### src/rtl/hack_boot_pkg.sv
// hack_boot_pkg: shared definitions for the Hack boot loader.
//   - boot_state_e : loader FSM state encoding
//   - HDR_*        : byte positions of the image header (big-endian word count)
//   - is_loading() : true in the states that hold the CPU in reset while bytes arrive
// Optional feature macro: BOOT_LOADER_CHECKSUM_EN adds the CHK_HI/CHK_LO trailer states.
package hack_boot_pkg;

  typedef enum logic [3:0] {
    ST_ROM     = 4'd0,
    ST_LEN_HI  = 4'd1,
    ST_LEN_LO  = 4'd2,
    ST_DATA_HI = 4'd3,
    ST_DATA_LO = 4'd4,
`ifdef BOOT_LOADER_CHECKSUM_EN
    ST_CHK_HI  = 4'd5,
    ST_CHK_LO  = 4'd6,
`endif
    ST_RUN     = 4'd7,
    ST_ERROR   = 4'd8
  } boot_state_e;

  // Image header: word count N, high byte first.
  localparam int HDR_LEN_HI_POS = 0;
  localparam int HDR_LEN_LO_POS = 1;
  localparam int HDR_BYTES      = 2;

  function automatic logic is_loading(boot_state_e s);
    case (s)
      ST_LEN_HI, ST_LEN_LO, ST_DATA_HI, ST_DATA_LO: is_loading = 1'b1;
`ifdef BOOT_LOADER_CHECKSUM_EN
      ST_CHK_HI, ST_CHK_LO:                         is_loading = 1'b1;
`endif
      default:                                      is_loading = 1'b0;
    endcase
  endfunction

endpackage

### src/rtl/boot_byte_timer.sv
// boot_byte_timer: inter-byte watchdog for the boot loader.
//   clk, rst_n   : clock, async active-low reset
//   load_i       : restart the count at TIMEOUT (a byte arrived / load started)
//   clear_i      : park the counter at zero (loader idle); wins over load_i
//   expired_o    : counter has run down to zero
// The counter is zero when idle, so expired_o is only meaningful while the
// loader is in a loading state; the caller qualifies it.
module boot_byte_timer #(
  parameter int TIMEOUT = 50000
) (
  input  logic clk,
  input  logic rst_n,
  input  logic load_i,
  input  logic clear_i,
  output logic expired_o
);

  localparam int TW = $clog2(TIMEOUT + 1);

  logic [TW-1:0] cnt_q, cnt_d;

  always_comb begin
    cnt_d = cnt_q;
    if (clear_i)             cnt_d = '0;
    else if (load_i)         cnt_d = TW'(TIMEOUT);
    else if (cnt_q != '0)    cnt_d = cnt_q - TW'(1);
  end

  always_ff @(posedge clk or negedge rst_n) begin
    if (!rst_n) cnt_q <= '0;
    else        cnt_q <= cnt_d;
  end

  // Reaches zero TIMEOUT cycles after the cycle that loaded it.
  assign expired_o = (cnt_q == '0);

endmodule

### src/rtl/boot_loader_ctrl.sv
// boot_loader_ctrl: selects boot ROM or instruction RAM for the Hack CPU and
// loads a program image from UART bytes into the RAM.
//   clk, rst_n    : clock, async active-low reset
//   load_req      : pulse, start/restart a load (any state)
//   rx_valid/data : received UART byte strobe and value
//   pc            : CPU program counter
//   rom_instr     : boot ROM word at pc
//   ram_rdata     : RAM read data at ram_addr
//   ram_addr/wdata/we : RAM port; pc in RUN, write pointer otherwise
//   instruction   : to CPU, RAM in RUN, ROM otherwise
//   cpu_reset     : CPU held in reset while loading or in ERROR
//   loading/error : status
// Image: N (16-bit, big-endian) then N words hi/lo. N > 2**RAM_AW is rejected.
// Optional feature macro: BOOT_LOADER_CHECKSUM_EN appends a 16-bit trailer that
// must equal the mod-2^16 sum of the data words.
module boot_loader_ctrl
  import hack_boot_pkg::*;
#(
  parameter int RAM_AW  = 12,
  parameter int TIMEOUT = 50000
) (
  input  logic              clk,
  input  logic              rst_n,
  input  logic              load_req,
  input  logic              rx_valid,
  input  logic [7:0]        rx_data,
  input  logic [15:0]       pc,
  input  logic [15:0]       rom_instr,
  input  logic [15:0]       ram_rdata,
  output logic [RAM_AW-1:0] ram_addr,
  output logic [15:0]       ram_wdata,
  output logic              ram_we,
  output logic [15:0]       instruction,
  output logic              cpu_reset,
  output logic              loading,
  output logic              error
);

`ifdef BOOT_LOADER_CHECKSUM_EN
  localparam boot_state_e ST_AFTER_DATA = ST_CHK_HI;
`else
  localparam boot_state_e ST_AFTER_DATA = ST_RUN;
`endif

  boot_state_e       state_q, state_d;
  logic [RAM_AW-1:0] wr_ptr_q, wr_ptr_d;
  logic [RAM_AW:0]   count_q, count_d;    // words committed so far
  logic [RAM_AW:0]   len_q, len_d;        // N, already range-checked
  logic [7:0]        hi_q, hi_d;
  logic              ram_we_q, ram_we_d;
  logic [15:0]       ram_wdata_q, ram_wdata_d;
  logic              cpu_reset_q, loading_q, error_q;
`ifdef BOOT_LOADER_CHECKSUM_EN
  logic [15:0]       sum_q, sum_d;
`endif

  logic [15:0] rx_word;
  logic        active, tmr_expired, last_commit;

  assign rx_word = {hi_q, rx_data};
  assign active  = is_loading(state_q);

  // The pointer advances on the cycle the RAM sees the write, so ram_addr
  // still points at the word being written. The final word's commit cycle is
  // therefore where the load completes.
  assign last_commit = ram_we_q && ((count_q + (RAM_AW+1)'(1)) == len_q);

  boot_byte_timer #(.TIMEOUT(TIMEOUT)) u_timer (
    .clk       (clk),
    .rst_n     (rst_n),
    .load_i    (load_req | (active & rx_valid)),
    .clear_i   (~is_loading(state_d)),
    .expired_o (tmr_expired)
  );

  always_comb begin
    state_d     = state_q;
    wr_ptr_d    = wr_ptr_q;
    count_d     = count_q;
    len_d       = len_q;
    hi_d        = hi_q;
    ram_we_d    = 1'b0;
    ram_wdata_d = ram_wdata_q;
`ifdef BOOT_LOADER_CHECKSUM_EN
    sum_d       = sum_q;
`endif

    if (ram_we_q) begin
      wr_ptr_d = wr_ptr_q + RAM_AW'(1);
      count_d  = count_q + (RAM_AW+1)'(1);
    end

    if (load_req) begin
      state_d  = ST_LEN_HI;
      wr_ptr_d = '0;
      count_d  = '0;
`ifdef BOOT_LOADER_CHECKSUM_EN
      sum_d    = '0;
`endif
    end else begin
      case (state_q)
        ST_LEN_HI: if (rx_valid) begin
          hi_d    = rx_data;
          state_d = ST_LEN_LO;
        end
        ST_LEN_LO: if (rx_valid) begin
          len_d = rx_word[RAM_AW:0];
          if (rx_word == 16'd0)                     state_d = ST_AFTER_DATA;
          else if (int'(rx_word) > (1 << RAM_AW))   state_d = ST_ERROR;
          else                                      state_d = ST_DATA_HI;
        end
        ST_DATA_HI: begin
          if (last_commit) begin
`ifdef BOOT_LOADER_CHECKSUM_EN
            // Trailer may start on the commit cycle itself.
            if (rx_valid) begin
              hi_d    = rx_data;
              state_d = ST_CHK_LO;
            end else begin
              state_d = ST_CHK_HI;
            end
`else
            state_d = ST_RUN;
`endif
          end else if (rx_valid) begin
            hi_d    = rx_data;
            state_d = ST_DATA_LO;
          end
        end
        ST_DATA_LO: if (rx_valid) begin
          ram_we_d    = 1'b1;
          ram_wdata_d = rx_word;
`ifdef BOOT_LOADER_CHECKSUM_EN
          sum_d       = sum_q + rx_word;
`endif
          state_d     = ST_DATA_HI;
        end
`ifdef BOOT_LOADER_CHECKSUM_EN
        ST_CHK_HI: if (rx_valid) begin
          hi_d    = rx_data;
          state_d = ST_CHK_LO;
        end
        ST_CHK_LO: if (rx_valid) begin
          state_d = (rx_word == sum_q) ? ST_RUN : ST_ERROR;
        end
`endif
        default: ;
      endcase

      // A byte arriving on the expiry cycle still counts.
      if (active && !rx_valid && tmr_expired) state_d = ST_ERROR;
    end
  end

  always_ff @(posedge clk or negedge rst_n) begin
    if (!rst_n) begin
      state_q     <= ST_ROM;
      wr_ptr_q    <= '0;
      count_q     <= '0;
      len_q       <= '0;
      hi_q        <= '0;
      ram_we_q    <= 1'b0;
      ram_wdata_q <= '0;
      cpu_reset_q <= 1'b0;
      loading_q   <= 1'b0;
      error_q     <= 1'b0;
`ifdef BOOT_LOADER_CHECKSUM_EN
      sum_q       <= '0;
`endif
    end else begin
      state_q     <= state_d;
      wr_ptr_q    <= wr_ptr_d;
      count_q     <= count_d;
      len_q       <= len_d;
      hi_q        <= hi_d;
      ram_we_q    <= ram_we_d;
      ram_wdata_q <= ram_wdata_d;
      // Status decoded from the next state so it lines up with state_q.
      cpu_reset_q <= is_loading(state_d) | (state_d == ST_ERROR);
      loading_q   <= is_loading(state_d);
      error_q     <= (state_d == ST_ERROR);
`ifdef BOOT_LOADER_CHECKSUM_EN
      sum_q       <= sum_d;
`endif
    end
  end

  logic unused_pc_hi;
  assign unused_pc_hi = ^pc[15:RAM_AW];

  assign ram_addr    = (state_q == ST_RUN) ? pc[RAM_AW-1:0] : wr_ptr_q;
  assign ram_wdata   = ram_wdata_q;
  assign ram_we      = ram_we_q;
  assign instruction = (state_q == ST_RUN) ? ram_rdata : rom_instr;
  assign cpu_reset   = cpu_reset_q;
  assign loading     = loading_q;
  assign error       = error_q;

endmodule

### config.mk
export PLATFORM = asap7
export DESIGN_NAME = boot_loader_ctrl
export DESIGN_NICKNAME = d
export VERILOG_FILES = /design/src/rtl/hack_boot_pkg.sv /design/src/rtl/boot_byte_timer.sv /design/src/rtl/boot_loader_ctrl.sv
export SDC_FILE = /design/constraint.sdc
export NUM_CORES = 1
export LEC_CHECK = 0
export BUFFER_PORTS_ARGS = -buffer_cell BUFx2_ASAP7_75t_R
export CORE_UTILIZATION = 51
export CORNER = TC
export CTS_CLUSTER_SIZE = 8
export DETAILED_ROUTE_END_ITERATION = 6
export PLACE_DENSITY = 0.78
export SYNTH_ARGS = -nofsm -noshare
export SYNTH_HDL_FRONTEND = slang
export SYNTH_SLANG_ARGS = --single-unit
export TNS_END_PERCENT = 10
### constraint.sdc
# times in ps, capacitances in fF
create_clock -name clk -period 390 [get_ports clk]
set_input_delay 97.5 -clock clk [delete_from_list [all_inputs] [get_ports clk]]
set_output_delay 97.5 -clock clk [all_outputs]
set_load 0.5 [all_outputs]
### asap7_excerpts/config.mk
# From asap7/config.mk (excerpt)
# The design's config.mk overrides what is set with ?=.
export DONT_USE_CELLS          = *x1p*_ASAP7* *xp*_ASAP7*
export DONT_USE_CELLS          += SDF* ICG*
export IO_PLACER_H             ?= M4
export IO_PLACER_V             ?= M5
export PLACE_DENSITY ?= 0.60
export MIN_ROUTING_LAYER       ?= M2
export MIN_CLK_ROUTING_LAYER   ?= M4
export MAX_ROUTING_LAYER       ?= M7
### asap7_excerpts/tech.lef
# From asap7/lef/asap7_tech_1x_201209.lef (excerpt)
LAYER M1
  TYPE ROUTING ;
  DIRECTION VERTICAL ;
  PITCH 0.036 ;
  WIDTH 0.018 ;
END M1
LAYER M2
  TYPE ROUTING ;
  DIRECTION HORIZONTAL ;
  WIDTH 0.018 ;
  PITCH 0.045 0.036 ;
END M2
LAYER M3
  TYPE ROUTING ;
  DIRECTION VERTICAL ;
  PITCH 0.036 ;
  WIDTH 0.018 ;
END M3
LAYER M4
  TYPE ROUTING ;
  DIRECTION HORIZONTAL ;
  PITCH 0.048 ;
  WIDTH 0.024 ;
END M4
LAYER M5
  TYPE ROUTING ;
  DIRECTION VERTICAL ;
  PITCH 0.048 ;
  WIDTH 0.024 ;
END M5
LAYER M6
  TYPE ROUTING ;
  DIRECTION HORIZONTAL ;
  PITCH 0.064 ;
  WIDTH 0.032 ;
END M6
LAYER M7
  TYPE ROUTING ;
  DIRECTION VERTICAL ;
  PITCH 0.064 ;
  WIDTH 0.032 ;
  TYPE ROUTING ;
  DIRECTION VERTICAL ;
END M7
# From asap7/lef/asap7sc7p5t_28_R_1x_220121a.lef (excerpt)
SITE asap7sc7p5t
  CLASS CORE ;
  SIZE 0.054 BY 0.270 ;
END asap7sc7p5t
### asap7_excerpts/setRC.tcl
# From asap7/setRC.tcl (excerpt)
# kohm/um and fF/um, for estimates until the routed wires are extracted.
set_layer_rc -layer M2 -resistance 4.62311E-02 -capacitance 1.84542E-01
set_layer_rc -layer M3 -resistance 3.63251E-02 -capacitance 1.53955E-01
set_layer_rc -layer M4 -resistance 2.03083E-02 -capacitance 1.89434E-01
set_layer_rc -layer M5 -resistance 1.93005E-02 -capacitance 1.71593E-01
set_layer_rc -layer M6 -resistance 1.18619E-02 -capacitance 1.76146E-01
set_layer_rc -layer M7 -resistance 1.25311E-02 -capacitance 1.47030E-01
set_wire_rc -signal -resistance 3.23151E-02 -capacitance 1.73323E-01
set_wire_rc -clock -resistance 5.13971E-02 -capacitance 1.44549E-01
### asap7_excerpts/cells.lib
/* An excerpt, not the whole library; the values are those that the flow read. Cells: for some kinds
   of gate, the type with the most total area after synthesis (run 1). It also covers part of the
   worst setup path after layout (run 1). Some of that path's arcs have their delay table, in full.
   The other tables are samples, cut to their first index points. All files have the units and
   conditions of the first. Everything else is left out. */
/* asap7/lib/NLDM/asap7sc7p5t_AO_RVT_TT_nldm_211120.lib.gz */
library (asap7sc7p5t_AO_RVT_TT_nldm_211120) {
  delay_model : table_lookup;
  capacitive_load_unit (1,ff);
  leakage_power_unit : "1pW";
  time_unit : "1ps";
  voltage_unit : "1V";
  input_threshold_pct_fall : 50;
  input_threshold_pct_rise : 50;
  nom_temperature : 25;
  nom_voltage : 0.7;
  output_threshold_pct_fall : 50;
  output_threshold_pct_rise : 50;
  slew_lower_threshold_pct_fall : 10;
  slew_lower_threshold_pct_rise : 10;
  slew_upper_threshold_pct_fall : 90;
  slew_upper_threshold_pct_rise : 90;
  operating_conditions (PVT_0P7V_25C) {
    process : 1;
    temperature : 25;
    voltage : 0.7;
  }
  cell (AO21x1_ASAP7_75t_R) {
    area : 0.08748;
    leakage_power () {
      value : 121.333;
    }
    pin (Y) {
      direction : output;
      function : "(A1 * A2) + (B)";
      max_capacitance : 46.08;
    }
    pin (A1) {
      direction : input;
      capacitance : 0.556025;
    }
    pin (A2) {
      direction : input;
      capacitance : 0.57002;
    }
    pin (B) {
      direction : input;
      capacitance : 0.570737;
    }
  }
}
/* asap7/lib/NLDM/asap7sc7p5t_SEQ_RVT_TT_nldm_220123.lib */
library (asap7sc7p5t_SEQ_RVT_TT_nldm_220123) {
  lu_table_template (delay_template_7x7) {
    variable_1 : input_net_transition;
    variable_2 : total_output_net_capacitance;
  }
  power_lut_template (passive_power_template_7x1) {
    variable_1 : input_transition_time;
  }
  cell (DFFASRHQNx1_ASAP7_75t_R) {
    area : 0.37908;
    leakage_power () {
      value : 288.555;
    }
    pin (QN) {
      direction : output;
      function : "IQN";
      max_capacitance : 46.08;
      timing () {
        related_pin : "CLK";
        timing_sense : non_unate;
        timing_type : rising_edge;
        cell_fall (delay_template_7x7) {
          index_1 ("5, 10, 20, 40, 80, 160, 320");
          index_2 ("0.72, 1.44, 2.88, 5.76, 11.52, 23.04, 46.08");
          values ( \
            "52.3163, 58.133, 67.2161, 80.6453, 102.26, 141.037, 216.121", \
            "54.0278, 59.8579, 68.9454, 82.3745, 103.994, 142.767, 217.848", \
            "57.3852, 63.2169, 72.3062, 85.7377, 107.359, 146.133, 221.215", \
            "63.0432, 68.8819, 77.9739, 91.4094, 113.046, 151.79, 226.828", \
            "71.2421, 77.1001, 86.1947, 99.6339, 121.274, 160.028, 235.072", \
            "82.509, 88.3227, 97.4044, 110.844, 132.466, 171.227, 246.26", \
            "97.6352, 103.419, 112.47, 125.896, 147.549, 186.348, 261.403" \
          );
        }
      }
    }
    pin (CLK) {
      direction : input;
      capacitance : 0.462899;
      internal_power () {
        when : "(!D * !RESETN * !SETN * !QN)";
        rise_power (passive_power_template_7x1) {
          index_1 ("5, 10");
          values ( \
            "0.267014, 0.264108" \
          );
        }
      }
    }
    pin (D) {
      direction : input;
      capacitance : 0.561679;
    }
    pin (RESETN) {
      direction : input;
      capacitance : 0.73979;
    }
    pin (SETN) {
      direction : input;
      capacitance : 1.07945;
    }
    ff (IQN,IQNN) {
      clear : "!SETN";
      clocked_on : "CLK";
      next_state : "!D";
      preset : "!RESETN";
    }
  }
}
/* asap7/lib/NLDM/asap7sc7p5t_SIMPLE_RVT_TT_nldm_211120.lib.gz */
library (asap7sc7p5t_SIMPLE_RVT_TT_nldm_211120) {
  lu_table_template (delay_template_7x7_x1) {
    variable_1 : input_net_transition;
    variable_2 : total_output_net_capacitance;
  }
  cell (AND4x2_ASAP7_75t_R) {
    area : 0.11664;
    pin (Y) {
      direction : output;
      function : "(A * B * C * D)";
      max_capacitance : 92.16;
      timing () {
        related_pin : "B";
        timing_sense : positive_unate;
        timing_type : combinational;
        cell_rise (delay_template_7x7_x1) {
          index_1 ("5, 10, 20, 40, 80, 160, 320");
          index_2 ("1.44, 2.88, 5.76, 11.52, 23.04, 46.08, 92.16");
          values ( \
            "34.2603, 38.9979, 46.6861, 59.7203, 83.4373, 129.367, 220.669", \
            "35.3562, 40.0818, 47.7807, 60.8208, 84.5404, 130.483, 221.77", \
            "37.5603, 42.3004, 49.9744, 63.0118, 86.7342, 132.664, 223.964", \
            "42.3381, 47.066, 54.6744, 67.7017, 91.4397, 137.38, 228.681", \
            "49.8737, 54.7035, 62.5484, 75.7512, 99.5903, 145.544, 236.857", \
            "61.0516, 66.0175, 74.0394, 87.3898, 111.277, 157.624, 248.915", \
            "77.1802, 82.6442, 90.9704, 104.506, 128.449, 174.698, 266.473" \
          );
        }
      }
    }
    pin (A) {
      direction : input;
      capacitance : 0.594102;
    }
    pin (B) {
      direction : input;
      capacitance : 0.551155;
    }
    pin (C) {
      direction : input;
      capacitance : 0.548683;
    }
    pin (D) {
      direction : input;
      capacitance : 0.565816;
    }
  }
  cell (NAND2x1_ASAP7_75t_R) {
    area : 0.08748;
    leakage_power () {
      value : 91.2355;
    }
    pin (Y) {
      direction : output;
      function : "(!A) + (!B)";
      max_capacitance : 46.08;
    }
    pin (A) {
      direction : input;
      capacitance : 0.990183;
    }
    pin (B) {
      direction : input;
      capacitance : 0.990331;
    }
  }
  cell (XNOR2x2_ASAP7_75t_R) {
    area : 0.16038;
    leakage_power () {
      value : 236.537;
    }
    pin (Y) {
      direction : output;
      function : "(A * B) + (!A * !B)";
      max_capacitance : 92.16;
    }
    pin (A) {
      direction : input;
      capacitance : 0.972655;
    }
    pin (B) {
      direction : input;
      capacitance : 0.940348;
    }
  }
}
# Cells and area after synthesis (run 1), for the excerpt's cell types
synth_cell_usage:
  columns: ["lib_cell", "count", "area_um2"]
  rows:
  - ["DFFASRHQNx1", 86, 32.601]
  - ["AO21x1", 58, 5.074]
  - ["XNOR2x2", 23, 3.689]
  - ["NAND2x1", 37, 3.237]
  - ["AND4x2", 11, 1.283]
  - ["other types (29)", 284, 27.279]
  - ["total", 499, 73.162]

# Worst setup path after layout (run 1), arc by arc
# With extracted wires. A load is pins plus wire; the timer also models wire resistance, so a delay can differ from the table's value at that load.
layout_path_start:
  path_type: "register -> register"
  launch_clk_at_ps: 63.8
layout_arcs:
  columns: ["lib_cell", "pins", "edges", "input_wire_delay_ps", "input_slew_ps", "fanout", "load_cap_fF", "cell_delay_ps", "out_arrival_ps"]
  rows:
  - ["DFFASRHQNx1", "CLK -> QN", "rise -> fall", 0.0, 25.1, 3, 2.23, 69.5, 133.3]
  - ["BUFx3", "A -> Y", "fall -> fall", 0.3, 34.2, 3, 2.67, 28.3, 161.9]
  - ["XOR2x2", "B -> Y", "fall -> rise", 0.2, 11.6, 1, 1.14, 34.0, 196.1]
  - ["XNOR2x2", "B -> Y", "rise -> fall", 0.2, 11.3, 1, 0.83, 34.4, 230.7]
  - ["OR3x1", "B -> Y", "fall -> fall", 0.1, 10.0, 1, 0.67, 28.3, 259.1]
  - ["OR5x1", "C -> Y", "fall -> fall", 0.1, 11.4, 1, 1.01, 46.2, 305.4]
  - ["AO211x2", "C -> Y", "fall -> fall", 0.1, 18.1, 4, 3.92, 31.3, 336.7]
  - ["AO21x2", "A2 -> Y", "fall -> fall", 1.2, 20.7, 2, 3.77, 33.3, 371.2]
  - ["INVx5", "A -> Y", "fall -> rise", 0.4, 19.8, 2, 2.20, 9.5, 381.1]
  - ["XNOR2x1", "A -> Y", "rise -> rise", 0.1, 9.9, 2, 2.29, 24.5, 405.7]
  - ["BUFx3", "A -> Y", "rise -> rise", 0.3, 27.7, 8, 4.91, 27.6, 433.6]
  - ["AND4x2", "B -> Y", "rise -> rise", 0.3, 19.4, 1, 0.61, 34.7, 468.6]
layout_path_end:
  arrival_ps: 468.6
  required_ps: 435.9
  path_slack_ps: -32.7

==> results of run 1 <==
-- worst max-delay path by stage --
stage | cells past startpoint | slack [ps] | to
2_1_floorplan | 10 | -42 | u_timer.cnt_q[10]$_DFF_PN0_
3_3_place_gp | 11 | -24 | u_timer.cnt_q[0]$_DFF_PN0_
3_5_place_dp | 11 | -27 | u_timer.cnt_q[0]$_DFF_PN0_
4_1_cts | 11 | -29 | u_timer.cnt_q[7]$_DFF_PN0_
5_1_grt | 11 | -41 | u_timer.cnt_q[7]$_DFF_PN0_
6_report | 11 | -33 | u_timer.cnt_q[7]$_DFF_PN0_
-- metrics by stage --
stage / TNS (ps) / util / setup WS (ps) / total power, W / std cells
final: -862 / 0.666 / -32.7 / 0.000924 / 844
after detailed placement: -391 / 0.648 / -27.1 / 0.000748 / 825
after global placement: -357 / 0.648 / -23.7 / 0.000741 / 825
after CTS: -692 / 0.665 / -29.3 / 0.000926 / 844
after global routing: -1468 / 0.666 / -40.9 / 0.000957 / 844
after floorplan: -536 / - / -41.8 / 0.000628 / 584
-- cell type report --
| type | instances | share of cell area |
|---|---|---|
| Tie cell | 86 | 0.0398 |
| Inverter | 35 | 0.0170 |
| Multi-Input combinational cell | 351 | 0.390 |
| Tap cell | 88 | 0.0272 |
| Clock buffer | 15 | 0.0204 |
| Clock inverter | 1 | 0.000926 |
| Sequential cell | 86 | 0.345 |
| Timing Repair Buffer | 182 | 0.159 |
-- cell usage in the layout (no fill, tap or decap), types with 3 or more instances in the layout --
cell,Yosys,layout
AND4x2,11,11
AOI21x1,7,7
INVx1,34,33
BUFx3,1,72
BUFx4,0,9
XOR2x2,20,20
AND4x1,3,3
NAND2x1,37,36
OR2x2,7,7
AO21x1,58,57
BUFx2,21,103
OR4x1,12,12
OR3x1,21,21
AND3x1,25,25
OAI21x1,11,11
TIEHIx1,1,86
OA21x2,22,22
AND2x2,35,34
BUFx10,0,4
XNOR2x2,23,23
DFFASRHQNx1,86,86
NAND3x1,3,3
NOR2x1,28,28
AND5x1,5,5
BUFx6f,4,6
BUFx8,0,3
OA211x2,12,12
-- repair_timing --
action	in CTS	in global routing
setup buffers	2	0
resized for setup	8	3
endpoints found under the setup margin	48	54
cloned	1	0
pin swaps	14	7
-- routing by layer --
layer / part of all wire / wire length, um
M7: 0 / 0
M6: 0 / 0
M5: 0.060 / 88
M4: 0.097 / 142
M3: 0.49 / 723
M2: 0.35 / 505
-- cell families (layout without fill, tap and decap cells) --
| logic type | after synthesis | after routing | synth area share |
|---|---|---|---|
| other cells | 1 | 86 | 0.000598 |
| xor+xnor | 45 | 45 | 0.0990 |
| compound gates | 114 | 114 | 0.159 |
| buf+inv | 61 | 233 | 0.0518 |
| simple gates | 192 | 192 | 0.244 |
| flops | 86 | 86 | 0.446 |
-- flip-flops by register name (all words and copies together) (netlist names) --
signal         cells
count_q           13
u_timer.cnt_q     16
ram_we             1
len_q             13
loading            1
hi_q               8
cpu_reset          1
state_q            4
wr_ptr_q          12
ram_wdata         16
error              1
-- worst reg2reg max path, stage delays in order (launching register included) --
cell and delay, ps:
DFFASRHQNx1 70, BUFx3 29, XOR2x2 34, XNOR2x2 35
OR3x1 28, OR5x1 46, AO211x2 31, AO21x2 34
INVx5 10, XNOR2x1 25, BUFx3 28, AND4x2 35
-- power breakdown --
group	switching (W)	internal [W]
combinational	0.000152	0.000237
sequential	0.0000488	0.000308
clock	0.0000850	0.0000921
==> run summary, run 1 <==
M3 Use GR: 0.190
Cell family with most CP delay: simple AND/OR/NAND/NOR gates
M2 Use GR: 0.205
Global routing's busiest layer: M2
Worst setup margin: -32.7 ps
First-pass GRT wire length: 2420 um
Top-Level Pins: 108
Most frequent cell on the critical path: BUFx3
Hold Path Class: primary input to async pin
Multi-input gate area: 36.9 um2
Vias in the first global route: 5353
Worst Setup SP: count_q[1]$_DFFE_PN0P_
Die footprint: 195 um2
PortBufs: 103
CTS tree: done
Share of layout cells above drive strength 1: 0.447
FMAX: 2370 MHz
DR vias/cell: 6.61
R2R cell count: 11
GR Util All Layers: 0.0944
Post-synth top area share: 0.446
Worst-path clk slew: 26 ps
Register area: 32.6 um2
Drt wl/cell: 1.73 um
Synth area leader: DFFASRHQNx1
Die width: 14.0 um
Fin. Hold Viols: 0
Final Skew: 5.02 ps
DRT Pass-1 Iters: 4
RSZ-0062 raised after global routing: true
Leading cell type by number of instances after synthesis: DFFASRHQNx1
Inserted Clock Buffers: 9
Largest net degree at the start of global routing: 60
Worst slew pin tran: 131 ps
Vias: 5581
Crit path capture type: register
Ys async rst share: 1.00
Hold Slack: 46.7 ps
Register-to-register setup slack: -33 ps
Root buffer cell: BUFx4
Remaining global-route overflow: 0
Max-cap viol count: 0
Period utilization: 1.08
CP required: 436 ps
WP data arrival: 469 ps
M4 Use GR: 0.0274
Max_slew headroom: 0.589
Critical Path Source Type: register
Die Y: 14.0 um
P&R area growth vs syn: 29.1%
Initial core utilization: 0.516
ANT cells: 0
CTS H-tree depth: 3
Failing checks: setup timing
Final GP Congestion: 0.589
Sequential-to-total area share from yosys stat: 0.446
Net count, final: 811
Syn Area/Cell: 0.147 um2
DRC: 0
Lkg Pwr: 77.6 nW
Final setup vio count: 52
Post-layout instance area: 94.4 um2
Max FO, Critical Path: 8
Yosys warns: 1
PwrDens: 9790 nW/um2
Syn Inst Count: 499
Ys flop type: DFFASRHQNx1
Post-route ant nets: 0
Post-cts hold buffer count: 0
Total length of routed wires: 1460 um
Crit Path Class: register to register
Commonest cells in the netlist: DFFASRHQNx1 (86), AO21x1 (58), NAND2x1 (37)
1st-iter DRT viols: 184
R2r endpoint: u_timer.cnt_q[7]$_DFF_PN0_
Crit-path cells: BUFx3, XOR2x2, XNOR2x2, OR3x1, OR5x1, AO211x2, AO21x2, INVx5, XNOR2x1, BUFx3, AND4x2
Synthesized cell area: 73.2 um2
Placed instance area: 91.8 um2
Yosys reg bits: 86
Clock sink count: 86
Period minus WS final: 423 ps
Slowest-stage cell, CP: DFFASRHQNx1
Worst-skew pair later-pin latency: 65 ps
Core Area: 142 um2
Worst reg2reg path startpoint: count_q[1]$_DFFE_PN0P_
Top cells by area, synth: DFFASRHQNx1 (45%), AO21x1 (6.9%), XNOR2x2 (5.0%), NAND2x1 (4.4%), XOR2x2 (4.4%)
Netlist cell types: 34
Final Max Slew Viols: 0
Maximum VDD drop: 0.00265 V
CP bufs+invs: 3
Post-DP HPWL: 1130 um
Outcome: finished, violations left
Max stage delay on crit path: 70 ps
Rows: 44
Fillers: 721
Clock tree buffer depth: 2
Note: power is estimated with default switching activity, not from simulation.
==> inputs of run 2 (changes only) <==
CORE_UTILIZATION = 52   (was 51)
PLACE_DENSITY = 0.79   (was 0.78)
SYNTH_HIERARCHICAL = 1   (was not set)
SYNTH_MINIMUM_KEEP_SIZE = 0   (was not set)
==> run 2 against run 1 <==
The flow still finishes with violations (setup timing); flip-flop and latch count unchanged; clock-buffer cell count down 4; critical path depth grew 2; worst hold slack gained 4.6 ps; clock power shrank 15%; register-to-register slack got worse by 17 ps; sequential share of layout area is 2.0 points lower; critical path type unchanged; critical endpoint is now u_timer/cnt_q[13]$_DFFE_PN0P_; largest cell class unchanged.
==> run summary, run 2 <==
Outcome: finished, violations left
Failing checks: setup timing
Largest net degree at the start of global routing: 55
1st-iter DRT viols: 146
Drt wl/cell: 1.72 um
Max FO, Critical Path: 7
RSZ-0062 raised after global routing: true
Final GP Congestion: 0.542
Period minus WS final: 440 ps
Post-synth top area share: 0.414
First-pass GRT wire length: 2660 um
Syn Area/Cell: 0.140 um2
Fin. Hold Viols: 0
M4 WL post-DR: 149 um
Crit Path Class: register to register
Inserted Clock Buffers: 9
DRT M2 WL: 569 um
CTS tree: done
Core Area: 149 um2
DRT Pass-1 Iters: 4
Clock tree buffer depth: 2
Netlist cell types: 42
P&R area growth vs syn: 27.3%
Setup tns final: -1321 ps
Most common cell after layout, fill and taps aside: BUFx2
Period utilization: 1.13
Fillers: 791
CP required: 438 ps
Sequential-to-total area share from yosys stat: 0.414
Clock sink count: 86
Crit path capture type: register
Critical Path Source Type: register
Initial core utilization: 0.529
R2R cell count: 13
GR Util All Layers: 0.0964
Commonest cells in the netlist: DFFASRHQNx1 (86), AO21x1 (53), INVx1 (47)
Worst Setup SP: count_q[0]$_DFFE_PN0P_
Final Max Slew Viols: 0
Die footprint: 205 um2
Worst reg2reg path startpoint: count_q[0]$_DFFE_PN0P_
Rows: 45
Worst-path clk slew: 25 ps
WP data arrival: 487 ps
Maximum VDD drop: 0.00367 V
Post-route ant nets: 0
Most frequent cells in the layout: BUFx2 (104), BUFx3 (87), DFFASRHQNx1 (86), TIEHIx1 (86), AO21x1 (53)
Worst slew pin tran: 150 ps
Worst-skew pair later-pin latency: 67 ps
Register-to-register setup slack: -50 ps
Share of layout cells above drive strength 1: 0.419
Final Skew: 5.65 ps
Yosys warns: 33
Leading cell type by number of instances after synthesis: DFFASRHQNx1
Placed insts: 894
ANT cells: 0
Root buffer cell: BUFx4
Ys flop type: DFFASRHQNx1
Synthesized cell area: 78.8 um2
Yosys reg bits: 86
Vias: 6015
Top-Level Pins: 108
Ys async rst share: 1.00
Final setup vio count: 44
Total length of routed wires: 1580 um
Vias in the first global route: 5735
Post-DP HPWL: 1250 um
Max-cap viol count: 0
Post-layout instance area: 100 um2
M3 WL: 827 um
Top cells by area, synth: DFFASRHQNx1 (41%), AO21x1 (5.9%), NOR2x1 (4.9%), NAND2x1 (4.2%), OA21x2 (3.8%)
Net count, final: 885
FMAX: 2280 MHz
DR vias/cell: 6.55
R2r endpoint: u_timer/cnt_q[13]$_DFFE_PN0P_
Syn Inst Count: 563
Die width: 14.3 um
Post-cts hold buffer count: 0
Worst setup margin: -49.5 ps
Synth area leader: DFFASRHQNx1
Hold Path Class: primary input to async pin
Finished Layout Cells: 919
PortBufs: 103
PwrDens: 10800 nW/um2
CTS H-tree depth: 3
DRC: 0
Max_slew headroom: 0.532
Lkg Pwr: 83.6 nW
Placed instance area: 97.6 um2
Die Y: 14.3 um
Remaining global-route overflow: 0
[run 2: changes by cell type after synthesis, sizes merged, moves of 4 or more]
cell | before | now
AND2 | 35 | 31
AND3 | 25 | 33
AO21 | 59 | 55
BUF | 26 | 31
INV | 35 | 48
NOR2 | 28 | 45
OA21 | 22 | 29
OAI21 | 11 | 15
OR2 | 7 | 13
OR3 | 22 | 30
XNOR2 | 25 | 21
XOR2 | 20 | 14
[run 2: stage by stage]
| step | power, W | util | hold slack, ps | setup WS [ps] |
|---|---|---|---|---|
| floorplan | 0.000766 | - | 69.2 | -98.2 |
| finish | 0.00109 | 0.674 | 51.2 | -49.5 |
| CTS | 0.00108 | 0.671 | 52.9 | -48.3 |
| global route | 0.00113 | 0.674 | 51.4 | -59.5 |
| global placement | 0.000911 | 0.655 | 71.2 | -51.7 |
| detailed placement | 0.000922 | 0.655 | 72.0 | -58.1 |
[run 2: cells by family after synthesis]
family / after synthesis / synth area share
buf+inv: 79 / 0.0623
compound gates: 129 / 0.172
flops: 86 / 0.414
simple gates: 232 / 0.279
xor+xnor: 35 / 0.0720
other cells: 2 / 0.00111
[run 2: critical path: stages, from the launching register on]
cell	delay, ps
DFFASRHQNx1	66
BUFx3	31
XNOR2x2	38
XNOR2x2	31
AND4x1	32
AND5x1	44
AND4x1	36
OAI21x1	17
XNOR2x1	25
OR2x2	31
NOR2x2	14
NAND2x1	10
OR4x1	37
OAI21x1	10
[run 2: layout make-up]
type                    count  area [um2]  area share
multi-input cells         396        41.3       0.412
flip-flops and latches     86        32.6       0.325
clock inverters             4       0.379     0.00378
tie cells                  86        3.76      0.0375
clock buffers              11        1.20      0.0119
repair buffers            198        16.4       0.163
well taps                  90        2.62      0.0262
inverters                  48        2.11      0.0211
[run 2: timing repair]
| item | in CTS | in global routing |
|---|---|---|
| setup endpoints to repair | 51 | 52 |
| setup buffers | 7 | 3 |
| gates resized for setup | 7 | 2 |
| cloned | 0 | 0 |
| pin swaps | 9 | 6 |
[run 2: how the worst max path moves through the flow]
stage	to	slack [ps]
finish	u_timer/cnt_q[13]$_DFFE_PN0P_	-50
global route	u_timer/cnt_q[13]$_DFFE_PN0P_	-60
CTS	u_timer/cnt_q[3]$_DFFE_PN0P_	-48
detailed placement	u_timer/cnt_q[13]$_DFFE_PN0P_	-58
global placement	u_timer/cnt_q[13]$_DFFE_PN0P_	-52
floorplan	u_timer/cnt_q[13]$_DFFE_PN0P_	-98
[run 2: where the power goes]
group | internal, W | leakage (nW) | switching, W
clock | 0.0000605 | 1.91 | 0.0000908
sequential | 0.000328 | 14.2 | 0.0000539
combinational | 0.000314 | 67.5 | 0.000239
total | 0.000702 | 83.6 | 0.000383
[run 2: metal layers]
metal / part of all wire / up-vias / track usage
M4: 0.094 / 48 / 0.0220
M5: 0.023 / 0 / 0.0267
M3: 0.52 / 353 / 0.204
M6: 0 / 0 / 0
M2: 0.36 / 3267 / 0.216
M7: 0 / - / 0
M1: - / 2347 / -
